--- config.mk ---
export PLATFORM = asap7
export DESIGN_NAME = pipe_stage_reg
export DESIGN_NICKNAME = d
export VERILOG_FILES = /design/src/rtl/pipe_pkg.sv /design/src/rtl/pipe_slot.sv /design/src/rtl/pipe_stage_reg.sv
export SDC_FILE = /design/constraint.sdc
export NUM_CORES = 1
export LEC_CHECK = 0
export BUFFER_PORTS_ARGS = -buffer_cell BUFx2_ASAP7_75t_R
export CAP_MARGIN = 20
export CORE_ASPECT_RATIO = 0.75
export CORE_MARGIN = 1
export CORE_UTILIZATION = 40
export CORNER = BC
export DETAILED_ROUTE_END_ITERATION = 10
export SETUP_SLACK_MARGIN = 10.0
export SYNTH_ARGS = -nofsm -noshare
export SYNTH_HDL_FRONTEND = slang
export SYNTH_SLANG_ARGS = --single-unit
--- constraint.sdc ---
# times in ps, capacitances in fF
create_clock -name clk -period 260 [get_ports clk]
set_input_delay 52 -clock clk [delete_from_list [all_inputs] [get_ports clk]]
set_output_delay 52 -clock clk [all_outputs]
set_load 10 [all_outputs]
--- src/rtl/pipe_pkg.sv ---
// Shared encodings for the elastic pipeline stage register: occupancy states,
// the RISC-V NOP used as a bubble, and per-stage field indices.
package pipe_pkg;

  typedef enum logic [1:0] {
    ST_EMPTY = 2'd0,
    ST_ONE   = 2'd1,
    ST_FULL  = 2'd2
  } pipe_state_e;

  localparam logic [31:0] RV_NOP = 32'h0000_0013;  // addi x0,x0,0

  // IF/ID
  localparam int IFID_CTRL    = 0;
  localparam int IFID_PC_ADDR = 1;
  localparam int IFID_PC_NEXT = 2;
  localparam int IFID_INSTR   = 3;

  // ID/EX
  localparam int IDEX_CTRL    = 0;
  localparam int IDEX_PC_ADDR = 1;
  localparam int IDEX_DATA1   = 2;
  localparam int IDEX_DATA2   = 3;
  localparam int IDEX_IMM     = 4;
  localparam int IDEX_INSTR   = 5;

  // EX/MEM
  localparam int EXMEM_CTRL    = 0;
  localparam int EXMEM_PC_ADDR = 1;
  localparam int EXMEM_PC_NEXT = 2;
  localparam int EXMEM_ALU     = 3;
  localparam int EXMEM_DATA2   = 4;
  localparam int EXMEM_INSTR   = 5;

  // MEM/WB
  localparam int MEMWB_CTRL    = 0;
  localparam int MEMWB_ALU     = 1;
  localparam int MEMWB_RDATA   = 2;
  localparam int MEMWB_INSTR   = 3;

endpackage

--- src/rtl/pipe_slot.sv ---
// One storage slot of the stage register: a data word that loads on demand and
// a valid flop with set/clear (clear wins). Both reset asynchronously to 0.
module pipe_slot #(
  parameter int W = 192
) (
  input  logic         clk,
  input  logic         i_rst_n,
  input  logic         i_load,
  input  logic [W-1:0] i_d,
  input  logic         i_set,
  input  logic         i_clr,
  output logic [W-1:0] o_q,
  output logic         o_valid
);

  always_ff @(posedge clk or negedge i_rst_n) begin
    if (!i_rst_n) begin
      o_q     <= '0;
      o_valid <= 1'b0;
    end else begin
      if (i_load) o_q <= i_d;
      if (i_clr)       o_valid <= 1'b0;
      else if (i_set)  o_valid <= 1'b1;
    end
  end

endmodule

--- src/rtl/pipe_stage_reg.sv ---
// Elastic two-entry pipeline stage register (main slot + skid slot) with
// registered back-pressure and synchronous flush. Optional bubble output on
// invalid cycles is enabled by defining PIPE_STAGE_BUBBLE_EN.
module pipe_stage_reg
  import pipe_pkg::*;
#(
  parameter int DATA_WIDTH  = 32,
  parameter int NUM_FIELDS  = 6,
  parameter int CTRL_FIELD  = 0,
  parameter int INSTR_FIELD = 5
) (
  input  logic                             clk,
  input  logic                             i_rst_n,
  input  logic [NUM_FIELDS*DATA_WIDTH-1:0] i_data,
  input  logic                             i_valid,
  output logic                             o_ready,
  output logic [NUM_FIELDS*DATA_WIDTH-1:0] o_data,
  output logic                             o_valid,
  input  logic                             i_ready,
  input  logic                             i_flush,
  output logic [1:0]                       o_count
);

  localparam int W = NUM_FIELDS * DATA_WIDTH;

`ifdef PIPE_STAGE_BUBBLE_EN
  localparam bit BUBBLE_EN = 1'b1;
`else
  localparam bit BUBBLE_EN = 1'b0;
`endif

  // NOP in the instruction field, control field forced to zero.
  localparam logic [W-1:0] BUBBLE =
    (W'(RV_NOP[DATA_WIDTH-1:0]) << (INSTR_FIELD * DATA_WIDTH)) &
    ~(W'({DATA_WIDTH{1'b1}}) << (CTRL_FIELD * DATA_WIDTH));

  logic [W-1:0] main_q, skid_q, main_d;
  logic         main_v, skid_v;
  logic         main_ld, main_set, main_clr;
  logic         skid_ld, skid_set, skid_clr;
  logic         acc, xfer;
  pipe_state_e  state;

  assign state = skid_v ? ST_FULL : (main_v ? ST_ONE : ST_EMPTY);
  assign acc   = i_valid && o_ready;
  assign xfer  = main_v && i_ready;

  always_comb begin
    main_ld  = 1'b0;
    main_d   = i_data;
    main_set = 1'b0;
    main_clr = 1'b0;
    skid_ld  = 1'b0;
    skid_set = 1'b0;
    skid_clr = 1'b0;
    if (i_flush) begin
      // Any accept this cycle is dropped; a transfer has already happened.
      main_clr = 1'b1;
      skid_clr = 1'b1;
    end else begin
      unique case (state)
        ST_EMPTY: begin
          if (acc) begin
            main_ld  = 1'b1;
            main_set = 1'b1;
          end
        end
        ST_ONE: begin
          if (acc && xfer) begin
            main_ld  = 1'b1;
            main_set = 1'b1;
          end else if (acc) begin
            skid_ld  = 1'b1;
            skid_set = 1'b1;
          end else if (xfer) begin
            main_clr = 1'b1;
          end
        end
        ST_FULL: begin
          if (xfer) begin
            main_ld  = 1'b1;
            main_d   = skid_q;
            main_set = 1'b1;
            skid_clr = 1'b1;
          end
        end
        default: begin
          main_clr = 1'b1;
          skid_clr = 1'b1;
        end
      endcase
    end
  end

  pipe_slot #(.W(W)) u_main (
    .clk     (clk),
    .i_rst_n (i_rst_n),
    .i_load  (main_ld),
    .i_d     (main_d),
    .i_set   (main_set),
    .i_clr   (main_clr),
    .o_q     (main_q),
    .o_valid (main_v)
  );

  pipe_slot #(.W(W)) u_skid (
    .clk     (clk),
    .i_rst_n (i_rst_n),
    .i_load  (skid_ld),
    .i_d     (i_data),
    .i_set   (skid_set),
    .i_clr   (skid_clr),
    .o_q     (skid_q),
    .o_valid (skid_v)
  );

  assign o_ready = !skid_v;
  assign o_valid = main_v;
  assign o_count = {1'b0, main_v} + {1'b0, skid_v};
  assign o_data  = (BUBBLE_EN && !main_v) ? BUBBLE : main_q;

endmodule

--- asap7_excerpts/config.mk ---
# Excerpt of asap7/config.mk
# The design's config.mk overrides what is set with ?=.
export DONT_USE_CELLS          = *x1p*_ASAP7* *xp*_ASAP7*
export DONT_USE_CELLS          += SDF* ICG*
export IO_PLACER_H             ?= M4
export IO_PLACER_V             ?= M5
export MIN_ROUTING_LAYER       ?= M2
export MIN_CLK_ROUTING_LAYER   ?= M4
export MAX_ROUTING_LAYER       ?= M7
--- asap7_excerpts/tech.lef ---
# Excerpt of asap7/lef/asap7_tech_1x_201209.lef
LAYER M1
  TYPE ROUTING ;
  DIRECTION VERTICAL ;
  PITCH 0.036 ;
  WIDTH 0.018 ;
END M1
LAYER M2
  TYPE ROUTING ;
  DIRECTION HORIZONTAL ;
  WIDTH 0.018 ;
  PITCH 0.045 0.036 ;
END M2
LAYER M3
  TYPE ROUTING ;
  DIRECTION VERTICAL ;
  PITCH 0.036 ;
  WIDTH 0.018 ;
END M3
LAYER M4
  TYPE ROUTING ;
  DIRECTION HORIZONTAL ;
  PITCH 0.048 ;
  WIDTH 0.024 ;
END M4
LAYER M5
  TYPE ROUTING ;
  DIRECTION VERTICAL ;
  PITCH 0.048 ;
  WIDTH 0.024 ;
END M5
LAYER M6
  TYPE ROUTING ;
  DIRECTION HORIZONTAL ;
  PITCH 0.064 ;
  WIDTH 0.032 ;
END M6
LAYER M7
  TYPE ROUTING ;
  DIRECTION VERTICAL ;
  PITCH 0.064 ;
  WIDTH 0.032 ;
  TYPE ROUTING ;
  DIRECTION VERTICAL ;
END M7
# Excerpt of asap7/lef/asap7sc7p5t_28_R_1x_220121a.lef
SITE asap7sc7p5t
  CLASS CORE ;
  SIZE 0.054 BY 0.270 ;
END asap7sc7p5t
--- asap7_excerpts/setRC.tcl ---
# Excerpt of asap7/setRC.tcl
# kohm/um and fF/um, for estimates until the routed wires are extracted.
set_layer_rc -layer M2 -resistance 4.62311E-02 -capacitance 1.84542E-01
set_layer_rc -layer M3 -resistance 3.63251E-02 -capacitance 1.53955E-01
set_layer_rc -layer M4 -resistance 2.03083E-02 -capacitance 1.89434E-01
set_layer_rc -layer M5 -resistance 1.93005E-02 -capacitance 1.71593E-01
set_layer_rc -layer M6 -resistance 1.18619E-02 -capacitance 1.76146E-01
set_layer_rc -layer M7 -resistance 1.25311E-02 -capacitance 1.47030E-01
set_wire_rc -signal -resistance 3.23151E-02 -capacitance 1.73323E-01
set_wire_rc -clock -resistance 5.13971E-02 -capacitance 1.44549E-01
--- asap7_excerpts/cells.lib ---
/* Excerpt of the cell library that the flow read, with its values unchanged. Cells: for some kinds
   of gate, the type with the most instances after synthesis of the first run. It also covers part
   of the worst setup path after layout of the first run. Some of that path's arcs have their delay
   table, with only the index points near the path's slews and loads. All files have the units and
   conditions of the first. Other cells, attributes and tables are omitted. */
/* asap7/lib/NLDM/asap7sc7p5t_AO_RVT_FF_nldm_211120.lib.gz */
library (asap7sc7p5t_AO_RVT_FF_nldm_211120) {
  delay_model : table_lookup;
  capacitive_load_unit (1,ff);
  leakage_power_unit : "1pW";
  time_unit : "1ps";
  voltage_unit : "1V";
  nom_temperature : 0;
  nom_voltage : 0.77;
  operating_conditions (PVT_0P77V_0C) {
    process : 1;
    temperature : 0;
    voltage : 0.77;
  }
  cell (AO21x1_ASAP7_75t_R) {
    area : 0.08748;
    leakage_power () {
      value : 82.0151;
    }
    pin (Y) {
      direction : output;
      function : "(A1 * A2) + (B)";
    }
    pin (A1) {
      direction : input;
      capacitance : 0.620008;
      rise_capacitance : 0.620008;
      fall_capacitance : 0.611597;
    }
    pin (A2) {
      direction : input;
      capacitance : 0.634173;
      rise_capacitance : 0.634173;
      fall_capacitance : 0.634001;
    }
    pin (B) {
      direction : input;
      capacitance : 0.634463;
      rise_capacitance : 0.626818;
      fall_capacitance : 0.634463;
    }
  }
}
/* asap7/lib/NLDM/asap7sc7p5t_INVBUF_RVT_FF_nldm_220122.lib.gz */
library (asap7sc7p5t_INVBUF_RVT_FF_nldm_211120) {
  lu_table_template (delay_template_7x7_x1) {
    variable_1 : input_net_transition;
    variable_2 : total_output_net_capacitance;
  }
  cell (BUFx10_ASAP7_75t_R) {
    area : 0.20412;
    pin (Y) {
      direction : output;
      function : "A";
      timing () {
        related_pin : "A";
        timing_sense : positive_unate;
        timing_type : combinational;
        cell_fall (delay_template_7x7_x1) {
          index_1 ("5, 10");
          index_2 ("11.52, 23.04");
          values ( \
            "17.9918, 21.5712", \
            "19.6198, 23.202" \
          );
        }
      }
    }
    pin (A) {
      direction : input;
      capacitance : 1.3354;
      rise_capacitance : 1.33381;
      fall_capacitance : 1.3354;
    }
  }
  cell (BUFx12f_ASAP7_75t_R) {
    area : 0.26244;
    pin (Y) {
      direction : output;
      function : "A";
      timing () {
        related_pin : "A";
        timing_sense : positive_unate;
        timing_type : combinational;
        cell_fall (delay_template_7x7_x1) {
          index_1 ("10, 20, 40, 80");
          index_2 ("5.76, 11.52");
          values ( \
            "13.8548, 15.603", \
            "16.8647, 18.6264", \
            "21.2243, 23.0763", \
            "27.3667, 29.3252" \
          );
        }
      }
    }
    pin (A) {
      direction : input;
      capacitance : 2.60175;
      rise_capacitance : 2.60175;
      fall_capacitance : 2.59691;
    }
  }
  cell (BUFx3_ASAP7_75t_R) {
    area : 0.08748;
    pin (Y) {
      direction : output;
      function : "A";
      timing () {
        related_pin : "A";
        timing_sense : positive_unate;
        timing_type : combinational;
        cell_fall (delay_template_7x7_x1) {
          index_1 ("10, 20, 40");
          index_2 ("1.44, 2.88");
          values ( \
            "13.7892, 15.4008", \
            "16.8735, 18.4813", \
            "21.4569, 23.1935" \
          );
        }
      }
    }
    pin (A) {
      direction : input;
      capacitance : 0.693513;
      rise_capacitance : 0.693366;
      fall_capacitance : 0.693513;
    }
  }
  cell (INVx1_ASAP7_75t_R) {
    area : 0.04374;
    leakage_power () {
      value : 32.6162;
    }
    pin (Y) {
      direction : output;
      function : "!A";
    }
    pin (A) {
      direction : input;
      capacitance : 0.683716;
      rise_capacitance : 0.683678;
      fall_capacitance : 0.683716;
    }
  }
}
/* asap7/lib/NLDM/asap7sc7p5t_SEQ_RVT_FF_nldm_220123.lib */
library (asap7sc7p5t_SEQ_RVT_FF_nldm_220123) {
  lu_table_template (delay_template_7x7) {
    variable_1 : input_net_transition;
    variable_2 : total_output_net_capacitance;
  }
  cell (DFFASRHQNx1_ASAP7_75t_R) {
    area : 0.37908;
    leakage_power () {
      value : 190.671;
    }
    pin (QN) {
      direction : output;
      function : "IQN";
      timing () {
        related_pin : "CLK";
        timing_sense : non_unate;
        timing_type : rising_edge;
        cell_fall (delay_template_7x7) {
          index_1 ("10, 20, 40");
          index_2 ("2.88, 5.76, 11.52");
          values ( \
            "48.2945, 57.9249, 73.4601", \
            "51.0991, 60.73, 76.2625", \
            "55.2367, 64.8754, 80.4174" \
          );
        }
      }
    }
    pin (CLK) {
      direction : input;
      capacitance : 0.503152;
      rise_capacitance : 0.503152;
      fall_capacitance : 0.502958;
    }
    pin (D) {
      direction : input;
      capacitance : 0.623429;
      rise_capacitance : 0.623429;
      fall_capacitance : 0.620511;
    }
    pin (RESETN) {
      direction : input;
      capacitance : 0.802909;
      rise_capacitance : 0.802909;
      fall_capacitance : 0.800303;
    }
    pin (SETN) {
      direction : input;
      capacitance : 1.16446;
      rise_capacitance : 1.16211;
      fall_capacitance : 1.16446;
    }
    ff (IQN,IQNN) {
      clear : "!SETN";
      clocked_on : "CLK";
      next_state : "!D";
      preset : "!RESETN";
    }
  }
}
# Word-level counts from Yosys, hierarchy flattened
# Cells that the tools add are included.
# totals
regBits,386
input_bits,197
out_inout_bits,196
elab_cells,39
# op_classes
n_addsub,1
n_eq_ne,2
muxes,23
n_reduce_logical,9
# ops
op,n
192-bit 2-to-1 mux,3
1-bit 2-to-1 mux,16
1-bit case mux with 2 select lines,2
2-bit nonzero test,2
2-bit OR reduction,2
1-bit logical AND,3
1-bit case mux with 3 select lines,1
1-bit by 1-bit adder with 2-bit output,1
"2-bit by 1-bit == test with 1-bit output, second input constant",1
"2-bit == test, second input constant",1
2-bit zero test,1
2-bit 2-to-1 mux,1
1-bit zero test,1

# Depth between registers and ports, before layout
# Gate-level depths: netlist of the first run.
# logic_depth
word_depth,8
depth_mapped,8
ltp_nobuf,4

# Cells and area by module
# A second synthesis of the first run with hierarchy kept.
# unflattened
hier_cells,2093
hier_area_um2,286.089
# modules_own_cells
module,instances,cells_each,area_per_inst_um2,seq_area_each_um2
pipe_slot,2,816,121.335,73.162
pipe_stage_reg,1,461,43.419,0.000

# Worst setup path after synthesis of the first run
# No wires, ideal clock.
# synth_timing
path_type,reg-to-output
startpoint,reg u_skid.o_valid
endpoint,out o_count[0]
t_arrival_ps,181.5
required_time_ps,208.0
setup_slack_ps,26.5
path_stages_with_launch,5
n_path_buf,3
cell_sequence,DFFASRHQNx1 BUFx6f BUFx2 BUFx2 XOR2x2
# synth_via
elab_chain_cells,1
# synth_rtl
item,line,rtl
from (decl),pipe_slot.sv:13,output logic o_valid
from (signal assigned),pipe_slot.sv:19,o_valid <= 1'b0;
from (signal assigned),pipe_slot.sv:22,if (i_clr) o_valid <= 1'b0;
from (signal assigned),pipe_slot.sv:23,else if (i_set) o_valid <= 1'b1;
1-bit by 1-bit adder with 2-bit output,pipe_stage_reg.sv:119,"assign o_count = {1'b0, main_v} + {1'b0, skid_v};"
to (decl),pipe_stage_reg.sv:21,output logic [1:0] o_count
# No other way between the ends.

# Final worst setup path of the first run
# layout_timing
startpoint,reg u_skid.o_valid
endpoint,out o_ready
# layout_via
elab_chain_cells,1
# layout_rtl
item,line,rtl
1-bit zero test,pipe_stage_reg.sv:117,assign o_ready = !skid_v;
to (decl),pipe_stage_reg.sv:16,"output logic o_ready,"
# No other way between the ends.

# The excerpt's cells in the synthesized netlist of the first run
# synth_cell_usage
cell,n,area_um2
INVx1,388,16.971
DFFASRHQNx1,386,146.325
AO21x1,194,16.971
BUFx3,26,2.274
other types (16),948,99.683
all cells,1942,282.225

# Slew, load and delay along the final worst setup path of the first run
# Loads are pin plus wire capacitance. Wire resistance can move a delay away from a plain table lookup.
# layout_path_start
path_type,reg-to-output
launch_clock_arrival_ps,70.7
# layout_arcs
cell,pins,edges,input_wire_delay_ps,in_slew_ps,fanout,load_fF,cell_delay_ps,out_arrival_ps
DFFASRHQNx1,CLK->QN,rise->fall,0.0,14.3,4,3.59,51.8,122.5
BUFx3,A->Y,fall->fall,0.2,31.2,2,2.19,20.2,142.9
BUFx10,A->Y,fall->fall,0.2,8.0,25,22.78,17.6,160.7
BUFx12f,A->Y,fall->fall,11.3,39.7,1,10.30,22.1,194.1
# layout_capture
t_arrival_ps,195.3
required_time_ps,208.0
setup_slack_ps,12.7

==> impl_metrics.toml, run 1 <==
[setup_path]
cp_slowest_cell = "DFFASRHQNx1"
slowest_delay_ps = 52
start_kind = "flip-flop"
crit_path_start = "u_skid.o_valid"
crit_path_end_kind = "output port"
cp_max_fo = 25
worstPathArrival_ps = 195
path_class = "flip-flop to output port"
worstReg2RegStart = "u_main.o_valid"
worstPathCellList = "BUFx3, BUFx10, BUFx12f"
required_ps = 208

[finish]
num_antenna_cells = 0
area_growth_pct = 25.1
finish.net_count = 3053
drive_above_1_share_pct = 32.7
final_cell_count_no_fill = 3081
fin_util_pct = 50.8
fin_area_um2 = 353

[clock_tree]
cts_made_buffers = 21
clk_pin_slew_ps = 19
clock-sinks = 386
ctsRootBufferMaster = "BUFx8"
worstSkewPairLatency_ps = 71
cts_tree = "done"
cts_max_level = 1
cts.path.max_buffers = 3

[synth]
avgSynthCellArea_um2 = 0.145
synth-seq-cells = 386
synthCells = 1942
ys_warn_count = 1
synth.area.top_cells = "DFFASRHQNx1 52%, OA211x2 8.0%, OR5x1 8.0%"
yosysUniqueCellTypes = 20
yosysTopAreaCellShare_pct = 51.8
synthesis.area_um2 = 282
yosys_most_used_dff = "DFFASRHQNx1"
synth_seq_area_share_pct = 51.8
postSynth.asyncResetShare_pct = 100
yosysTopAreaCell = "DFFASRHQNx1"

[die]
start_util_pct = 40.6
fp.coreArea_um2 = 694
dieArea_um2 = 817
die_w_um = 32.7
die_h_um = 25.0
std_cell_rows = 84
num_io_pins = 393

[min_path]
hp-start = "i_data[31]"
hold_class = "primary input to flip-flop"

[pwr]
comb_power_share_pct = 33.7
total_power_mw = 7.29
clkPwrFrac_pct = 22.3
switching_share_pct = 38.3
power_frac_seq_pct = 44.1
internal-power_mw = 4.50
p_per_area_mw_per_mm2 = 20700
power.switching_mw = 2.79
leakagePower_nw = 169
ir_drop_mv = 6.77

[drt]
route.detailed.drc = 0
ant_nets = 0
vias = 22700
drt_iter0_drc = 560
dr.pass1.iters = 4
vias_per_cell = 7.38
wl_um = 7680
wire_per_inst_um = 2.49

[sta]
hold_viol = 0
period_needed_ps = 247
slew_violations = 0
layout_setup_ws_ps = 12.7
setup_tns_ps = 0
maxSlewHeadroom_pct = 67.0
hold_ws_ps = 3.22
skew_ps = 7.07
period_share_pct = 95.1
worst_pin_slew_ps = 106
grt_setup_unrepaired = "true"
finalSetupViolations = 0
max_freq_mhz = 4040

[outcome]
status = "finished, final reports clean"

[flow_run]
drv_cap = 0

[global_routing]
grt.overflow.total = 0
grt_pass1_wl_um = 11600
grt_max_degree = 74
grt_pass1_vias = 20900
grt.total_usage_pct = 10.9

[placed_design]
dp.cells = 2832
dpl_cell_area_um2 = 328
io_buffers = 392
place_hpwl_um = 5180
place_congestion = 0.578
dp_worst_setup_slack_ps = 34.4
==> power by group through the flow <==
stage	Clock, mW	Combinational [mW]	Sequential [mW]
floorplan	0	1.86	3.20
global placement	0	2.35	3.25
detailed placement	0	2.36	3.26
CTS	1.64	2.45	3.22
global route	1.70	2.54	3.24
finish	1.62	2.45	3.21
==> sequential cells by signal, indices dropped and copies added, names as in the netlist <==
signal,flops
u_skid.o_valid,1
u_skid.o_q,192
u_main.o_valid,1
u_main.o_q,192
==> cell families after synthesis <==
group	synth area share (%)
AND/OR/NAND/NOR	14.1
flip-flops	51.8
other	0.0155
AO/OA/AOI/OAI	22.1
XOR/XNOR	0.0568
buffers and inverters	11.9
==> synth_stat cells, types with 2 or more instances <==
| master | number |
|---|---|
| BUFx4f | 11 |
| AND4x1 | 2 |
| BUFx2 | 134 |
| AO21x1 | 194 |
| OR5x1 | 193 |
| OA211x2 | 193 |
| NOR2x1 | 192 |
| AOI21x1 | 192 |
| BUFx3 | 26 |
| BUFx6f | 23 |
| INVx1 | 388 |
| DFFASRHQNx1 | 386 |
==> layout make-up <==
class / instances / area [um^2]
clock buffers: 26 / 7.19
inverters: 389 / 17.1
tie cells: 386 / 16.9
fillers: 3555 / 341
well taps: 211 / 6.15
flip-flops and latches: 386 / 146
clock inverters: 11 / 0.919
multi-input cells: 972 / 102
repair buffers: 700 / 56.3
==> cells in the final DEF, fill, tap and decap left out <==
cell	instances
INVx3	6
OA21x2	1
AO21x1	194
BUFx6f	34
OR5x1	193
INVx5	2
AND4x2	2
BUFx3	69
BUFx24	1
BUFx2	584
BUFx16f	18
BUFx12	2
XOR2x2	1
BUFx4	4
TIEHIx1	386
INVx4	4
INVx1	386
BUFx8	6
BUFx10	3
DFFASRHQNx1	386
BUFx4f	1
AOI211x1	1
AO221x2	1
AOI21x1	192
OA211x2	193
NOR2x1	192
NAND2x1	1
INVx2	2
OR2x2	1
BUFx12f	4
==> metal layers <==
layer	track usage [%]	vias to the layer above	share of wire, %	routed length, um
M6	0	2	0	0
M4	2.41	346	10	806
M2	25.7	12600	36	2740
M7	0.0692	-	0.065	5
M1	-	8057	-	-
M5	2.38	2	4.3	329
M3	22.9	1766	49	3800
==> timing repair <==
item | 4_1_cts | 5_1_grt
setup buffers | 7 | 5
resized for setup | 19 | 10
cloned | 2 | 3
pin swaps | 0 | 2
hold buffers | 194 | 1
setup endpoints to repair | 3 | 103
hold endpoints to repair | 237 | 1
==> final timing paths <==
check / cells after the start / end / slack (ps)
min in group asynchronous: 3 / u_skid.o_q[172] / 7
worst min-delay path: 3 / u_skid.o_q[31] / 3
worst min register to register: 1 / u_main.o_q[23] / 39
worst max-delay path: 3 / o_ready / 13
max in group asynchronous: 4 / u_skid.o_q[181] / 163
worst max register to register: 6 / u_main.o_q[183] / 18
==> worst max-delay path: cells and delay by family, from the launching register on <==
kind     cells  cell delay, ps
buf+inv      3              60
flops        1              52
(Power assumes the default switching activity.)
==> inputs of run 2 (changes only) <==
- CORE_ASPECT_RATIO: 0.75 -> 1.5
==> run 2 against run 1 <==
The run now ends with negative setup slack unresolved. Clock skew grew 1.5 ps. Global-route usage grew 0.079 points. Sequential share of layout area shrank 0.57 points. Combinational power is essentially flat. Clock-buffer cell count grew 6. Sequential power is essentially flat. Worst hold slack gained 1.4 ps. Critical path depth grew 2. Final area grew 1.4%. Critical endpoint is now u_main.o_q[84]. Largest power group unchanged.
==> impl_metrics.toml, run 2 (synthesis gave the netlist of run 1 again) <==
[outcome]
status = "complete, but fails checks"
violations = "negative setup slack"

[sta]
hold_ws_ps = 4.58
worst_pin_slew_ps = 239
layout_setup_ws_ps = -15.1
hold_viol = 0
period_share_pct = 106
maxSlewHeadroom_pct = 25.2
max_freq_mhz = 3640
finalSetupViolations = 24
grt_setup_unrepaired = "true"
period_needed_ps = 275
setup_tns_ps = -241
slew_violations = 0
skew_ps = 8.61

[clock_tree]
clk_pin_slew_ps = 19
worstSkewPairLatency_ps = 73
cts_made_buffers = 20
clock-sinks = 386
cts.path.max_buffers = 3
ctsRootBufferMaster = "BUFx8"
cts_max_level = 1
cts_tree = "done"

[pwr]
total_power_mw = 7.39
ir_drop_mv = 12.3
p_per_area_mw_per_mm2 = 20600
leakagePower_nw = 172

[setup_path]
cp_slowest_cell = "DFFASRHQNx1"
path_class = "flip-flop to flip-flop"
crit_path_end_kind = "flip-flop"
slowest_delay_ps = 52
cp_max_fo = 59
critical-path-top-delay-family = "compound AO/OA/AOI/OAI gates"
required_ps = 312
worstPathCellList = "BUFx3, OR2x2, AO221x2, BUFx24, AOI21x1"
worstPathArrival_ps = 327
cp_num_buf_inv = 2
start_kind = "flip-flop"

[global_routing]
grt_max_degree = 74
grt_pass1_vias = 20900
grt.overflow.total = 0
grt.total_usage_pct = 11.0
grt_pass1_wl_um = 11800

[placed_design]
place_hpwl_um = 5050
place_congestion = 0.547
io_buffers = 392
dp.cells = 2844
dp_worst_setup_slack_ps = 26.7

[drt]
vias = 22700
wire_per_inst_um = 2.46
dr.pass1.iters = 4
wl_um = 7730
drt_iter0_drc = 485
ant_nets = 0
vias_per_cell = 7.22
route.detailed.drc = 0

[die]
num_io_pins = 393
start_util_pct = 40.2
die_w_um = 23.7
fp.coreArea_um2 = 702
std_cell_rows = 120
dieArea_um2 = 818
die_h_um = 34.5

[flow_run]
drv_cap = 0

[finish]
area_growth_pct = 26.8
num_antenna_cells = 0
layout_commonest_cell = "BUFx2"
final_cell_mix = "627 x BUFx2, 386 x INVx1, 386 x DFFASRHQNx1, 386 x TIEHIx1, 194 x AO21x1"
biggestRegsByFlops = "u_main.o_q x192, u_skid.o_q x192"
final_cell_count_no_fill = 3139
finish.net_count = 3082
n_fill_cell = 3603
drive_above_1_share_pct = 33.4

[min_path]
hold_class = "primary input to flip-flop"
==> run 2: area by class of cell <==
type / count / area, um^2 / area share (%)
timing repair buffer: 730 / 59.6 / 16.6
sequential: 386 / 146 / 40.9
multi-input combinational: 972 / 102 / 28.6
tie: 386 / 16.9 / 4.72
clock buffer: 32 / 8.25 / 2.31
inverter: 389 / 17.1 / 4.77
clock inverter: 4 / 0.642 / 0.179
tap: 240 / 7.00 / 1.95
==> run 2: final timing paths <==
check	slack (ps)	endpoint	cells past startpoint	startpoint
min	5	u_skid.o_q[168]	3	i_data[168]
min reg2reg	39	u_main.o_q[67]	1	u_main.o_q[67]
max reg2reg	-15	u_main.o_q[84]	5	u_skid.o_valid
max in group asynchronous	136	u_main.o_q[162]	4	i_rst_n
min in group asynchronous	19	u_skid.o_q[21]	3	i_rst_n
max	-15	u_main.o_q[84]	5	u_skid.o_valid
==> run 2: through the flow <==
| stage | util, % | cell area, um^2 |
|---|---|---|
| final | 51.0 | 358 |
| after floorplan | - | 299 |
| after detailed placement | 46.8 | 329 |
| after global placement | 46.8 | 329 |
| after CTS | 50.8 | 356 |
| after global routing | 51.0 | 358 |
==> run 2: metal layers <==
layer	GRT usage, %	wire [um]	vias to the layer above
M7	0	0	-
M5	1.97	215	0
M4	2.58	895	193
M3	22.7	3800	1686
M1	-	-	8115
M6	0	0	0
M2	26.7	2820	12700
==> run 2: power by group <==
part           switching (mW)  internal, mW  total, mW
logic                    1.54         0.927       2.47
registers               0.430          2.79       3.22
clock network           0.803         0.900       1.70
total                    2.77          4.62       7.39
==> run 2: tightest hold or removal path, stage by stage <==
cell    delay [ps]
BUFx2           10
BUFx2           13
AO21x1          15
==> run 2: timing repair <==
item,in CTS,in global routing
pin swaps,0,14
endpoints found under the setup margin,2,56
resized for setup,12,10
hold endpoints to repair,228,2
cloned,4,2
hold buffers,236,2
setup buffers,9,6
==> inputs of run 3 (changes only) <==
- BUFFER_PORTS_ARGS: -buffer_cell BUFx2_ASAP7_75t_R -> not set
- DONT_BUFFER_PORTS: not set -> 1
==> run 3 against run 2 <==
The run ends with max-slew violations, negative setup slack unresolved. Critical path depth up 4. Clock-buffer cell count up 1. Critical path type unchanged. Sequential share of layout area rose by 1.7 points. Largest cell class unchanged.
==> impl_metrics.toml, run 3 (synthesis gave the netlist of run 1 again) <==
[setup_path]
cp_max_fo = 19
slowest_delay_ps = 43
worstPathCellList = "BUFx3, BUFx3, BUFx3, AND4x2, BUFx10, BUFx4, NOR2x1, AO21x1, BUFx2"
cp_slowest_cell = "DFFASRHQNx1"
r2r_end = "u_skid.o_q[119]"
required_ps = 324
crit_path_end_kind = "flip-flop"
start_kind = "flip-flop"
crit_cells = 9
path_class = "flip-flop to flip-flop"
cp-endpoint = "u_skid.o_q[119]"
reg2regPathDepth = 9
worst_path_most_repeated_cell = "BUFx3"
worstPathArrival_ps = 330
worstReg2RegStart = "u_skid.o_valid"
crit_path_start = "u_skid.o_valid"
reg2reg_slack_ps = -6
cp_num_buf_inv = 6
critical-path-top-delay-family = "buffers and inverters"

[finish]
fin_util_pct = 49.0
biggestRegsByFlops = "u_main.o_q x192, u_skid.o_q x192"
num_antenna_cells = 0
finish.net_count = 2889
drive_above_1_share_pct = 28.7
final_cell_count_no_fill = 2946
fin_area_um2 = 344
area_growth_pct = 21.8
final_cell_mix = "443 x BUFx2, 386 x INVx1, 386 x DFFASRHQNx1, 386 x TIEHIx1, 194 x AO21x1"
layout_commonest_cell = "BUFx2"

[global_routing]
grt_pass1_vias = 20100
grt.total_usage_pct = 10.6
grt_pass1_wl_um = 11400
grt.overflow.total = 0
grt_max_degree = 198

[sta]
max_freq_mhz = 3760
maxSlewHeadroom_pct = -6.81
slew_violations = 23
period_share_pct = 102
skew_ps = 6.44
period_needed_ps = 266
hold_viol = 0
worst_pin_slew_ps = 342
finalSetupViolations = 3
layout_setup_ws_ps = -6.20
grt_setup_unrepaired = "true"
hold_ws_ps = 2.82

[clock_tree]
worstSkewPairLatency_ps = 70
cts_tree = "done"
cts_max_level = 1
ctsRootBufferMaster = "BUFx8"
clock-sinks = 386
clk_pin_slew_ps = 14
cts_made_buffers = 20
cts.path.max_buffers = 3

[pwr]
p_per_area_mw_per_mm2 = 21500
leakagePower_nw = 162
total_power_mw = 7.37
ir_drop_mv = 13.2

[die]
dieArea_um2 = 818
num_io_pins = 393
start_util_pct = 40.2
die_w_um = 23.7
fp.coreArea_um2 = 702
die_h_um = 34.5
std_cell_rows = 120

[placed_design]
place_hpwl_um = 4780
io_buffers = 0
dpl_cell_area_um2 = 299
dp.cells = 2450
place_congestion = 0.556

[outcome]
status = "complete, but fails checks"
violations = "max-slew violations, negative setup slack"

[drt]
wire_per_inst_um = 2.56
route.detailed.drc = 0
vias = 21900
dr.pass1.iters = 4
drt_iter0_drc = 557
wl_um = 7530
ant_nets = 0
vias_per_cell = 7.43

[min_path]
hold_class = "primary input to asynchronous set/reset pin"

[flow_run]
drv_cap = 0
==> run 3: changes by cell type in the layout (fill, tap and decap cells not counted), sizes merged <==
cell     change
BUF        -192
CKINVDC      -1
==> run 3: report_power, final <==
| part | switching, mW | total (mW) | leakage [nW] | internal [mW] |
|---|---|---|---|---|
| clock network | 0.788 | 1.67 | 8.22 | 0.885 |
| logic | 1.53 | 2.47 | 108 | 0.946 |
| registers | 0.432 | 3.23 | 46.5 | 2.80 |
| total | 2.75 | 7.37 | 162 | 4.63 |
==> run 3: per-stage QoR <==
step | setup TNS, ps | setup WS [ps]
floorplan | 0 | 26.5
global placement | 0 | 35.4
detailed placement | 0 | 20.9
CTS | 0 | 7.24
global route | -34.8 | -11.3
finish | -16.7 | -6.20
==> run 3: metal layers <==
| layer | global-route usage (%) | vias to the layer above | wire length [um] |
|---|---|---|---|
| M3 | 21.9 | 1662 | 3760 |
| M4 | 3.22 | 220 | 908 |
| M2 | 24.7 | 12300 | 2630 |
| M1 | - | 7729 | - |
| M6 | 0 | 0 | 0 |
| M7 | 0 | - | 0 |
| M5 | 2.10 | 2 | 233 |
==> run 3: timing repair <==
action	in CTS	in global routing
endpoints found under the setup margin	1	286
hold buffers	439	1
setup buffers	6	4
cloned	4	4
pin swaps	1	16
hold endpoints to repair	479	1
==> run 3: layout make-up <==
class,count,area (um^2)
clock buffers,33,8.22
clock inverters,3,0.262
fillers,3465,358
inverters,389,17.1
multi-input cells,972,102
flip-flops and latches,386,146
well taps,240,7.00
tie cells,386,16.9
repair buffers,537,45.7
==> run 3: how the worst min path moves through the flow <==
stage | cells past startpoint | slack, ps | from | endpoint
after floorplan | 0 | 35 | i_rst_n | u_main.o_q[0]
after global placement | 1 | 39 | u_main.o_q[120] | u_main.o_q[120]
after detailed placement | 0 | 38 | i_rst_n | u_main.o_q[46]
after CTS | 3 | 0.005 | i_data[38] | u_skid.o_q[38]
after global routing | 3 | 0.07 | i_data[181] | u_skid.o_q[181]
final | 2 | 3 | i_rst_n | u_main.o_q[45]
